`src/rtl/regfile_sequencer.sv`:
```
// rtl/regfile_sequencer.sv - one-instruction-at-a-time read/execute/write sequencer for a 16x16 register file
module regfile_sequencer #(
  parameter int DATA_W = 16,
  parameter int ADDR_W = 4
) (
  input  logic              clk,
  input  logic              rst,
  input  logic              start,
  input  logic [19:0]       instr,
  output logic              busy,
  output logic              done,
  output logic [DATA_W-1:0] result,
  output logic [ADDR_W-1:0] mem_raddr1,
  output logic [ADDR_W-1:0] mem_raddr2,
  input  logic [DATA_W-1:0] mem_rdata1,
  input  logic [DATA_W-1:0] mem_rdata2,
  output logic              mem_we,
  output logic [ADDR_W-1:0] mem_waddr,
  output logic [DATA_W-1:0] mem_wdata,
  output logic              mem_clr
);

  typedef enum logic [2:0] {
    S_IDLE,
    S_READ,
    S_EXEC,
    S_WRITE,
    S_DONE
  } state_t;

  localparam logic [2:0] OP_LOAD  = 3'd0;
  localparam logic [2:0] OP_ADD   = 3'd1;
  localparam logic [2:0] OP_ADDI  = 3'd2;
  localparam logic [2:0] OP_SUB   = 3'd3;
  localparam logic [2:0] OP_SUBI  = 3'd4;
  localparam logic [2:0] OP_MUL   = 3'd5;
  localparam logic [2:0] OP_CLEAR = 3'd6;
  localparam logic [2:0] OP_DISP  = 3'd7;

  state_t            state, state_n;
  logic [19:0]       instr_q;
  logic [DATA_W-1:0] op_a, op_b, alu_q, alu_n;

  logic [2:0]        op;
  logic [8:0]        fld;
  logic [DATA_W-1:0] sext_fld, sext_imm;

  assign op       = instr_q[19:17];
  assign fld      = instr_q[8:0];
  assign sext_fld = {{(DATA_W-9){fld[8]}}, fld};
  assign sext_imm = {{(DATA_W-13){instr_q[12]}}, instr_q[12:0]};

  // Addresses come straight from the latched instruction, so they hold outside READ.
  assign mem_raddr1 = instr_q[12:9];
  assign mem_raddr2 = instr_q[8:5];
  assign mem_waddr  = instr_q[16:13];
  assign mem_wdata  = alu_q;

  always_ff @(posedge clk) begin
    if (rst) state <= S_IDLE;
    else     state <= state_n;
  end

  always_comb begin
    state_n = state;
    busy    = 1'b1;
    done    = 1'b0;
    mem_we  = 1'b0;
    mem_clr = 1'b0;
    case (state)
      S_IDLE: begin
        busy = 1'b0;
        if (start) state_n = S_READ;
      end
      S_READ:  state_n = S_EXEC;
      S_EXEC:  state_n = S_WRITE;
      S_WRITE: begin
        // A reset landing on the write cycle must not disturb the register file.
        if (!rst) begin
          if (op == OP_CLEAR)     mem_clr = 1'b1;
          else if (op != OP_DISP) mem_we  = 1'b1;
        end
        state_n = S_DONE;
      end
      S_DONE: begin
        done    = 1'b1;
        state_n = S_IDLE;
      end
      default: state_n = S_IDLE;
    endcase
  end

  always_comb begin
    alu_n = '0;
    case (op)
      OP_LOAD:  alu_n = sext_imm;
      OP_ADD:   alu_n = op_a + op_b;
      OP_ADDI:  alu_n = op_a + sext_fld;
      OP_SUB:   alu_n = op_a - op_b;
      OP_SUBI:  alu_n = op_a - sext_fld;
      OP_MUL:   alu_n = op_a * op_b;
      OP_CLEAR: alu_n = '0;
      default:  alu_n = op_a;
    endcase
  end

  always_ff @(posedge clk) begin
    if (rst) begin
      instr_q <= '0;
      op_a    <= '0;
      op_b    <= '0;
      alu_q   <= '0;
      result  <= '0;
    end else begin
      if (state == S_IDLE && start) instr_q <= instr;
      if (state == S_READ) begin
        op_a <= mem_rdata1;
        op_b <= mem_rdata2;
      end
      if (state == S_EXEC) alu_q <= alu_n;
      if (state == S_WRITE) result <= (op == OP_CLEAR) ? '0 : alu_q;
    end
  end

endmodule
```
`config.mk`:
```
export PLATFORM = asap7
export DESIGN_NAME = regfile_sequencer
export DESIGN_NICKNAME = d
export VERILOG_FILES = /design/src/rtl/regfile_sequencer.sv
export SDC_FILE = /design/constraint.sdc
export NUM_CORES = 1
export LEC_CHECK = 0
export BUFFER_PORTS_ARGS = -buffer_cell BUFx2_ASAP7_75t_R
export CAP_MARGIN = 20
export CORE_UTILIZATION = 50
export CORNER = BC
export CTS_CLUSTER_SIZE = 8
export DETAILED_ROUTE_END_ITERATION = 16
export PLACE_DENSITY = 0.71
export RECOVER_POWER = 50
export SYNTH_ARGS = -nofsm -noshare
export SYNTH_HDL_FRONTEND = slang
export SYNTH_SLANG_ARGS = --single-unit
```
`constraint.sdc`:
```
# times in ps, capacitances in fF
create_clock -name clk -period 1425 [get_ports clk]
set_clock_uncertainty 10 [all_clocks]
set_input_delay 285 -clock clk [delete_from_list [all_inputs] [get_ports clk]]
set_output_delay 285 -clock clk [all_outputs]
set_load 1 [all_outputs]
```
==> impl_metrics.ini, run 1 <==
[status]
status = finished, final reports clean

[clock_tree]
clock_latency_ps = 52
cts_sinks = 87
clk_pin_slew_worst_paths_ps = 22
numCtsBuffers = 9
cts-resized-gates = 0
cts_tree = built
htreeDepth = 3
cts.path.max_buffers = 2
clk_root_buffer_cell = BUFx4
cts_hold_buffers = 0
postCtsSetupRepairBufs = 0

[place]
dp_hpwl_mm = 2.24
placement.io_buffers = 102
place_congestion = 0.599
dp.cells = 1294

[route]
wl_m4_um = 268
wl_per_cell_um = 2.23
antenna_left = 0
drt-initial-drc-count = 245
m2_length_mm = 1.15
num_vias = 9673
wl_mm = 2.93
routed-wl-m3_mm = 1.45
drc_errors = 0
first_pass_iters = 4
vias_per_cell = 7.38

[synth]
synthDistinctLibCells = 43
ys_warn_count = 1
synth_seq_cells = 87
syn_inst = 1170
synthTopCellsByArea = DFFHQNx1 (18%), FAx1 (12%), XNOR2x2 (10%)
yosysSeqAreaShare = 0.182
synth_area_sq_um = 139
yosysTopAreaCellShare = 0.182
synth_nets = 1304
synth.largest_area_cell = DFFHQNx1
synth.avg_cell_area_sq_um = 0.119

[sta]
min_period_over_period = 0.477
finalSetupTns_ps = 0
slew_headroom = 0.310
period_minus_slack_ps = 680
rsz0062_at_grt = false
setup_violations = 0
worst_pin_slew_ps = 221
hold_viol_final = 0
maxSlewViolCount = 0
fmaxAchievable_ghz = 1.47

[setup_path]
cp.required_ps = 1464
start_kind = register
cp_common_cell = MAJx2
cp-startpoint = op_b[1]
worst-path-max-fanout = 23
crit_chain = NOR2x1, FAx1, INVx1, FAx1, OR3x1, INVx1, FAx1, XOR2x2, FAx1, INVx1, FAx1, MAJx2, MAJx2, MAJx2, MAJx2, MAJx2, MAJx2, XNOR2x2, OAI21x1, AO32x1, OR3x1
critPathBufInv = 3
critPathKind = register to register
endpoint_kind = register
path_delay_family = adder cells
r2r-start = op_b[1]
crit_arrival_ps = 719
max_stage_delay_ps = 107
slowest_stage = DFFHQNx1

[floorplan]
die-area_sq_um = 349
rows = 61
start_util = 0.508
die_w_um = 18.7
die_y_um = 18.7
core_region_area_sq_um = 274
ios = 103

[global_route]
grt_pass1_vias = 8918
track_usage = 0.104
overflow = 0
grt_max_degree = 81
grt_pass1_wl_mm = 4.62

[final_layout]
nets = 1317
areaGrowthSynthToFinish_pct = 4.02
finalNonFillerCells = 1310
antenna_cells = 0
multiInputGateArea_sq_um = 97.9
seqCellArea_sq_um = 25.4
fillers = 1459
layout-drive-gt1-share = 0.402

[power]
power_leakage_uw = 0.0985
total_power_uw = 448
irDropWorstVdd_mv = 1.58
powerDensity_nw_per_um2 = 3090

[min_path]
min_from = state[2]
hold_path.class = register to register

[run]
max_cap_viol_count = 0
## cells in the mapped netlist, drive strengths merged
cell      n
INV     183
NOR2    133
BUF     102
XNOR2    95
OA211    90
DFFHQN   87
FA       79
NAND2    59
AND2     42
AO21     33
OR2      30
MAJ      29
XOR2     29
OR3      28
AND3     27
OAI22    26
OA21     25
OAI21    14
AO221    10
OA22     10
AOI21     7
AND4      6
OR4       6
AO32      4
AND5      3
AOI211    3
AO211     2
NAND3     2
OA222     2
AO31      1
OA31      1
OA33      1
OR5       1
## kinds of logic (layout without fill, tap and decap cells)
group,after synthesis,count (layout),share of synthesized area
flops,87,87,0.182
compound gates,229,229,0.198
fa+ha+maj,108,108,0.143
simple gates,337,337,0.219
xor+xnor,124,124,0.144
buf+inv,285,303,0.114
## stage by stage
step / setup WS (ps) / util / hold slack, ps / instance area, sq um
floorplan: 768 / - / 33.8 / 139
global placement: 761 / 0.520 / 35.8 / 142
detailed placement: 749 / 0.520 / 36.8 / 142
CTS: 752 / 0.528 / 34.4 / 145
global route: 724 / 0.528 / 35.7 / 145
finish: 745 / 0.528 / 34.6 / 145
## state kept, by name, indices dropped and copies added, names as in the netlist
register	flops
instr_q	20
mem_wdata	16
op_a	16
op_b	16
result	16
state	3
## per-layer routing
layer  part of all wire  global-route usage  vias up
M1                    -                   -     3612
M2                 0.39               0.253     5463
M3                 0.50               0.209      537
M4                0.092              0.0246       59
M5                0.017              0.0179        2
M6              0.00034                   0        0
M7                    0                   0        -
## cell usage in the layout (no fill, tap or decap), drive strengths merged, types with 14 or more instances in the layout
master,instances
NAND2,59
OAI22,26
NOR2,133
OA211,90
AO21,33
BUF,117
FA,79
INV,186
XOR2,29
OAI21,14
XNOR2,95
OR2,30
DFFHQN,87
AND2,42
OA21,25
OR3,28
AND3,27
MAJ,29
## final cells by class
class                   instances  area share
inverters                     183      0.0556
repair buffers                104      0.0525
clock buffers                  13      0.0134
flip-flops and latches         87       0.175
multi-input cells             798       0.676
well taps                     122      0.0246
clock inverters                 3     0.00232
## where the power goes
| group | internal (uW) | switching [uW] | leakage, uW | total (uW) |
|---|---|---|---|---|
| logic | 128 | 109 | 0.0824 | 237 |
| clock network | 37.4 | 35.8 | 0.00196 | 73.3 |
| registers | 106 | 31.7 | 0.0142 | 137 |
| total | 271 | 177 | 0.0985 | 448 |
## final timing paths
path	endpoint	slack, ps	cells past startpoint
hold reg to reg	state[1]	35	1
setup / recovery	mem_wdata[14]	745	21
setup reg to reg	mem_wdata[14]	745	21
hold / removal	state[1]	35	1
No activity file was read; power rests on OpenSTA's default activity.
==> run 2, diff against run 1 <==
Clock period 1425 ps to 700 ps, I/O delays scaled along.
==> impl_metrics.ini, run 2 (same netlist as run 1, synthesis figures left out) <==
[clock_tree]
numCtsBuffers = 9
cts_sinks = 87
cts-resized-gates = 0
clk_pin_slew_worst_paths_ps = 23
cts.path.max_buffers = 2
clk_root_buffer_cell = BUFx4
postCtsSetupRepairBufs = 0
cts_tree = built
clock_latency_ps = 51
htreeDepth = 3
cts_hold_buffers = 0

[run]
max_cap_viol_count = 0

[place]
dp_hpwl_mm = 2.38
placement.io_buffers = 102
place_congestion = 0.615

[route]
wl_m4_um = 336
routed-wl-m3_mm = 1.44
num_vias = 9775
wl_per_cell_um = 2.24
m2_length_mm = 1.15
drt-initial-drc-count = 257
drc_errors = 0
vias_per_cell = 7.32
wl_mm = 2.99
antenna_left = 0
first_pass_iters = 4

[floorplan]
core_region_area_sq_um = 274
die-area_sq_um = 349
ios = 103
start_util = 0.508
rows = 61
die_w_um = 18.7
die_y_um = 18.7

[power]
power_leakage_uw = 0.102
powerDensity_nw_per_um2 = 6290
irDropWorstVdd_mv = 3.28

[setup_path]
cp.required_ps = 739
start_kind = register
setup.reg_to_reg.worst_slack_ps = 63
critPathKind = register to register
crit_arrival_ps = 676
endpoint_kind = register
r2r_cells = 21
worst-path-max-fanout = 13

[sta]
maxSlewViolCount = 0
period_minus_slack_ps = 637
finalSetupTns_ps = 0
fmaxAchievable_ghz = 1.57
rsz0062_at_grt = false
min_period_over_period = 0.910
worst_pin_slew_ps = 281
setup_violations = 0
hold_viol_final = 0
slew_headroom = 0.123

[final_layout]
fillers = 1460
antenna_cells = 0
regMostFlops = instr_q
layout-drive-gt1-share = 0.414
areaGrowthSynthToFinish_pct = 6.04
largest_reg_flops = 20
layout_commonest_cell = INVx1
layout_common_cells = INVx1 (182), NOR2x1 (132), BUFx2 (104)
nets = 1343
utilization = 0.539

[min_path]
hold_path.class = register to register
hold_depth = 1

[status]
status = finished, final reports clean

[global_route]
grt_pass1_wl_mm = 4.69
overflow = 0
track_usage = 0.105
grt_max_degree = 81
grt_pass1_vias = 9090
==> run 2: worst paths after layout <==
kind	start	endpoint
worst max-delay path	op_b[2]	mem_wdata[14]
worst min-delay path	state[2]	state[1]
worst max register to register	op_b[2]	mem_wdata[14]
worst min register to register	state[2]	state[1]
==> run 2: stage by stage <==
step	power [uW]	worst slack, ps	cells	hold WS (ps)	instance area (sq um)
2_1_floorplan	723	70.8	1170	33.8	139
3_3_place_gp	772	66.4	1320	35.7	145
3_5_place_dp	775	60.2	1320	36.4	145
4_1_cts	926	62.1	1336	33.7	148
5_1_grt	954	36.2	1336	36.2	148
6_report	928	63.3	1336	33.9	148
==> run 2: cell type report <==
cell class | count | area, sq um | share of cell area
Clock inverter | 3 | 0.525 | 0.00356
Inverter | 183 | 8.05 | 0.0546
Sequential cell | 87 | 25.4 | 0.172
Clock buffer | 13 | 2.10 | 0.0142
Timing Repair Buffer | 130 | 10.0 | 0.0681
Multi-Input combinational cell | 798 | 97.9 | 0.663
Tap cell | 122 | 3.56 | 0.0241
==> run 2: critical path, stage by stage, from the launching register on <==
cell	delay, ps
DFFHQNx1	83
NOR2x1	26
FAx1	34
INVx1	14
FAx1	42
OR3x1	26
INVx1	12
FAx1	49
XOR2x2	32
FAx1	47
INVx1	19
FAx1	26
MAJx2	28
MAJx2	22
MAJx2	21
MAJx2	22
MAJx2	21
MAJx2	20
XNOR2x2	22
OAI21x1	7
AO32x1	24
OR3x1	20
==> run 2: routing by layer <==
metal,vias to the layer above,track usage,share of wire
M7,-,0,0
M6,0,0,0
M5,0,0.0177,0.018
M4,66,0.0268,0.11
M3,621,0.209,0.48
M2,5428,0.259,0.39
M1,3660,-,-
==> run 2: power breakdown <==
group / total, uW / switching [uW] / internal, uW
Clock: 157 / 73.5 / 83.7
Combinational: 516 / 249 / 267
Sequential: 255 / 40.2 / 215
Total: 928 / 363 / 565
==> run 3, diff against run 2 <==
Settings changed: CTS_BUF_LIST set to BUFx8_ASAP7_75t_R.
==> impl_metrics.ini, run 3 (same netlist as run 1, synthesis figures left out) <==
[floorplan]
rows = 61
die-area_sq_um = 349
die_w_um = 18.7
start_util = 0.508
ios = 103
core_region_area_sq_um = 274
die_y_um = 18.7

[sta]
finalSetupTns_ps = 0
min_period_over_period = 0.913
slew_headroom = 0.196
fmaxAchievable_ghz = 1.57
period_minus_slack_ps = 639
rsz0062_at_grt = false
hold_viol_final = 0
setup_violations = 0
worst_pin_slew_ps = 257
maxSlewViolCount = 0

[setup_path]
critPathKind = register to register
cp-startpoint = op_a[3]
setup.reg_to_reg.worst_slack_ps = 61
start_kind = register
r2r_cells = 21
r2r-end = mem_wdata[14]
endpoint_kind = register
crit_arrival_ps = 669
endpoint = mem_wdata[14]
r2r-start = op_a[3]
cp.required_ps = 730
worst-path-max-fanout = 13

[final_layout]
layout-drive-gt1-share = 0.414
layout_common_cells = INVx1 (183), NOR2x1 (132), BUFx2 (103)
largest_reg_flops = 20
areaGrowthSynthToFinish_pct = 5.86
antenna_cells = 0
fillers = 1457
utilization = 0.538
seqCellArea_sq_um = 25.4
regMostFlops = instr_q
layout_commonest_cell = INVx1
nets = 1343
multiInputGateArea_sq_um = 97.9

[route]
num_vias = 9785
wl_m4_um = 323
routed-wl-m3_mm = 1.44
first_pass_iters = 6
vias_per_cell = 7.32
wl_per_cell_um = 2.23
top_layer = M6
drt-initial-drc-count = 280
drc_errors = 0
antenna_left = 0
wl_mm = 2.98
m2_length_mm = 1.16

[power]
irDropWorstVdd_mv = 2.95
power_leakage_uw = 0.102
powerDensity_nw_per_um2 = 6190

[clock_tree]
postCtsSetupRepairBufs = 0
cts_hold_buffers = 0
clock_latency_ps = 44
numCtsBuffers = 9
htreeDepth = 3
cts.path.max_buffers = 2
cts-resized-gates = 0
clk_pin_slew_worst_paths_ps = 16
cts_tree = built
clk_root_buffer_cell = BUFx8
cts_sinks = 87

[place]
dp_hpwl_mm = 2.38
place_congestion = 0.615
placement.io_buffers = 102

[global_route]
overflow = 0
grt_pass1_wl_mm = 4.69
track_usage = 0.105
grt_max_degree = 81
grt_pass1_vias = 9061

[min_path]
min_from = state[2]
hold_path.class = register to register

[status]
status = finished, final reports clean

[run]
max_cap_viol_count = 0
[run 3: metrics by stage]
stage	cells	hold slack [ps]	power (uW)	worst slack, ps	area [sq um]
2_1_floorplan	1170	33.8	723	70.8	139
3_3_place_gp	1320	35.7	772	66.4	145
3_5_place_dp	1320	36.4	775	60.2	145
4_1_cts	1336	34.3	910	62.3	147
5_1_grt	1336	37.4	939	36.0	147
6_report	1336	33.9	911	61.1	147
[run 3: layout make-up]
| cell class | count | area share |
|---|---|---|
| clock buffer | 9 | 0.0107 |
| clock inverter | 7 | 0.00544 |
| inverter | 183 | 0.0546 |
| multi-input combinational | 798 | 0.665 |
| sequential | 87 | 0.172 |
| tap | 122 | 0.0242 |
| timing repair buffer | 130 | 0.0682 |
[run 3: worst min-delay path by stage]
stage,to,slack (ps),depth (start not counted)
2_1_floorplan,state[1],34,1
3_3_place_gp,state[1],36,1
3_5_place_dp,state[1],36,1
4_1_cts,state[1],34,1
5_1_grt,state[1],37,1
6_report,state[1],34,1
[run 3: per-layer routing]
metal  GRT usage  vias up
M4        0.0261       74
M5        0.0178        2
M6             0        0
M3         0.209      629
M2         0.260     5422
M1             -     3658
M7             0        -
[run 3: power breakdown]
| group | total, uW | internal, uW | switching (uW) |
|---|---|---|---|
| clock | 139 | 64.3 | 74.9 |
| combinational | 515 | 266 | 249 |
| sequential | 256 | 216 | 40.1 |
| total | 911 | 547 | 364 |
[run 3: worst max-delay path: stages, from the launching register on]
cell and delay (ps):
DFFHQNx1 84, NOR2x1 24, FAx1 34, INVx1 14
FAx1 42, OR3x1 26, INVx1 12, FAx1 49
XOR2x2 32, FAx1 47, INVx1 19, FAx1 26
MAJx2 28, MAJx2 23, MAJx2 21, MAJx2 22
MAJx2 21, MAJx2 20, XNOR2x2 22, OAI21x1 7
AO32x1 24, OR3x1 20
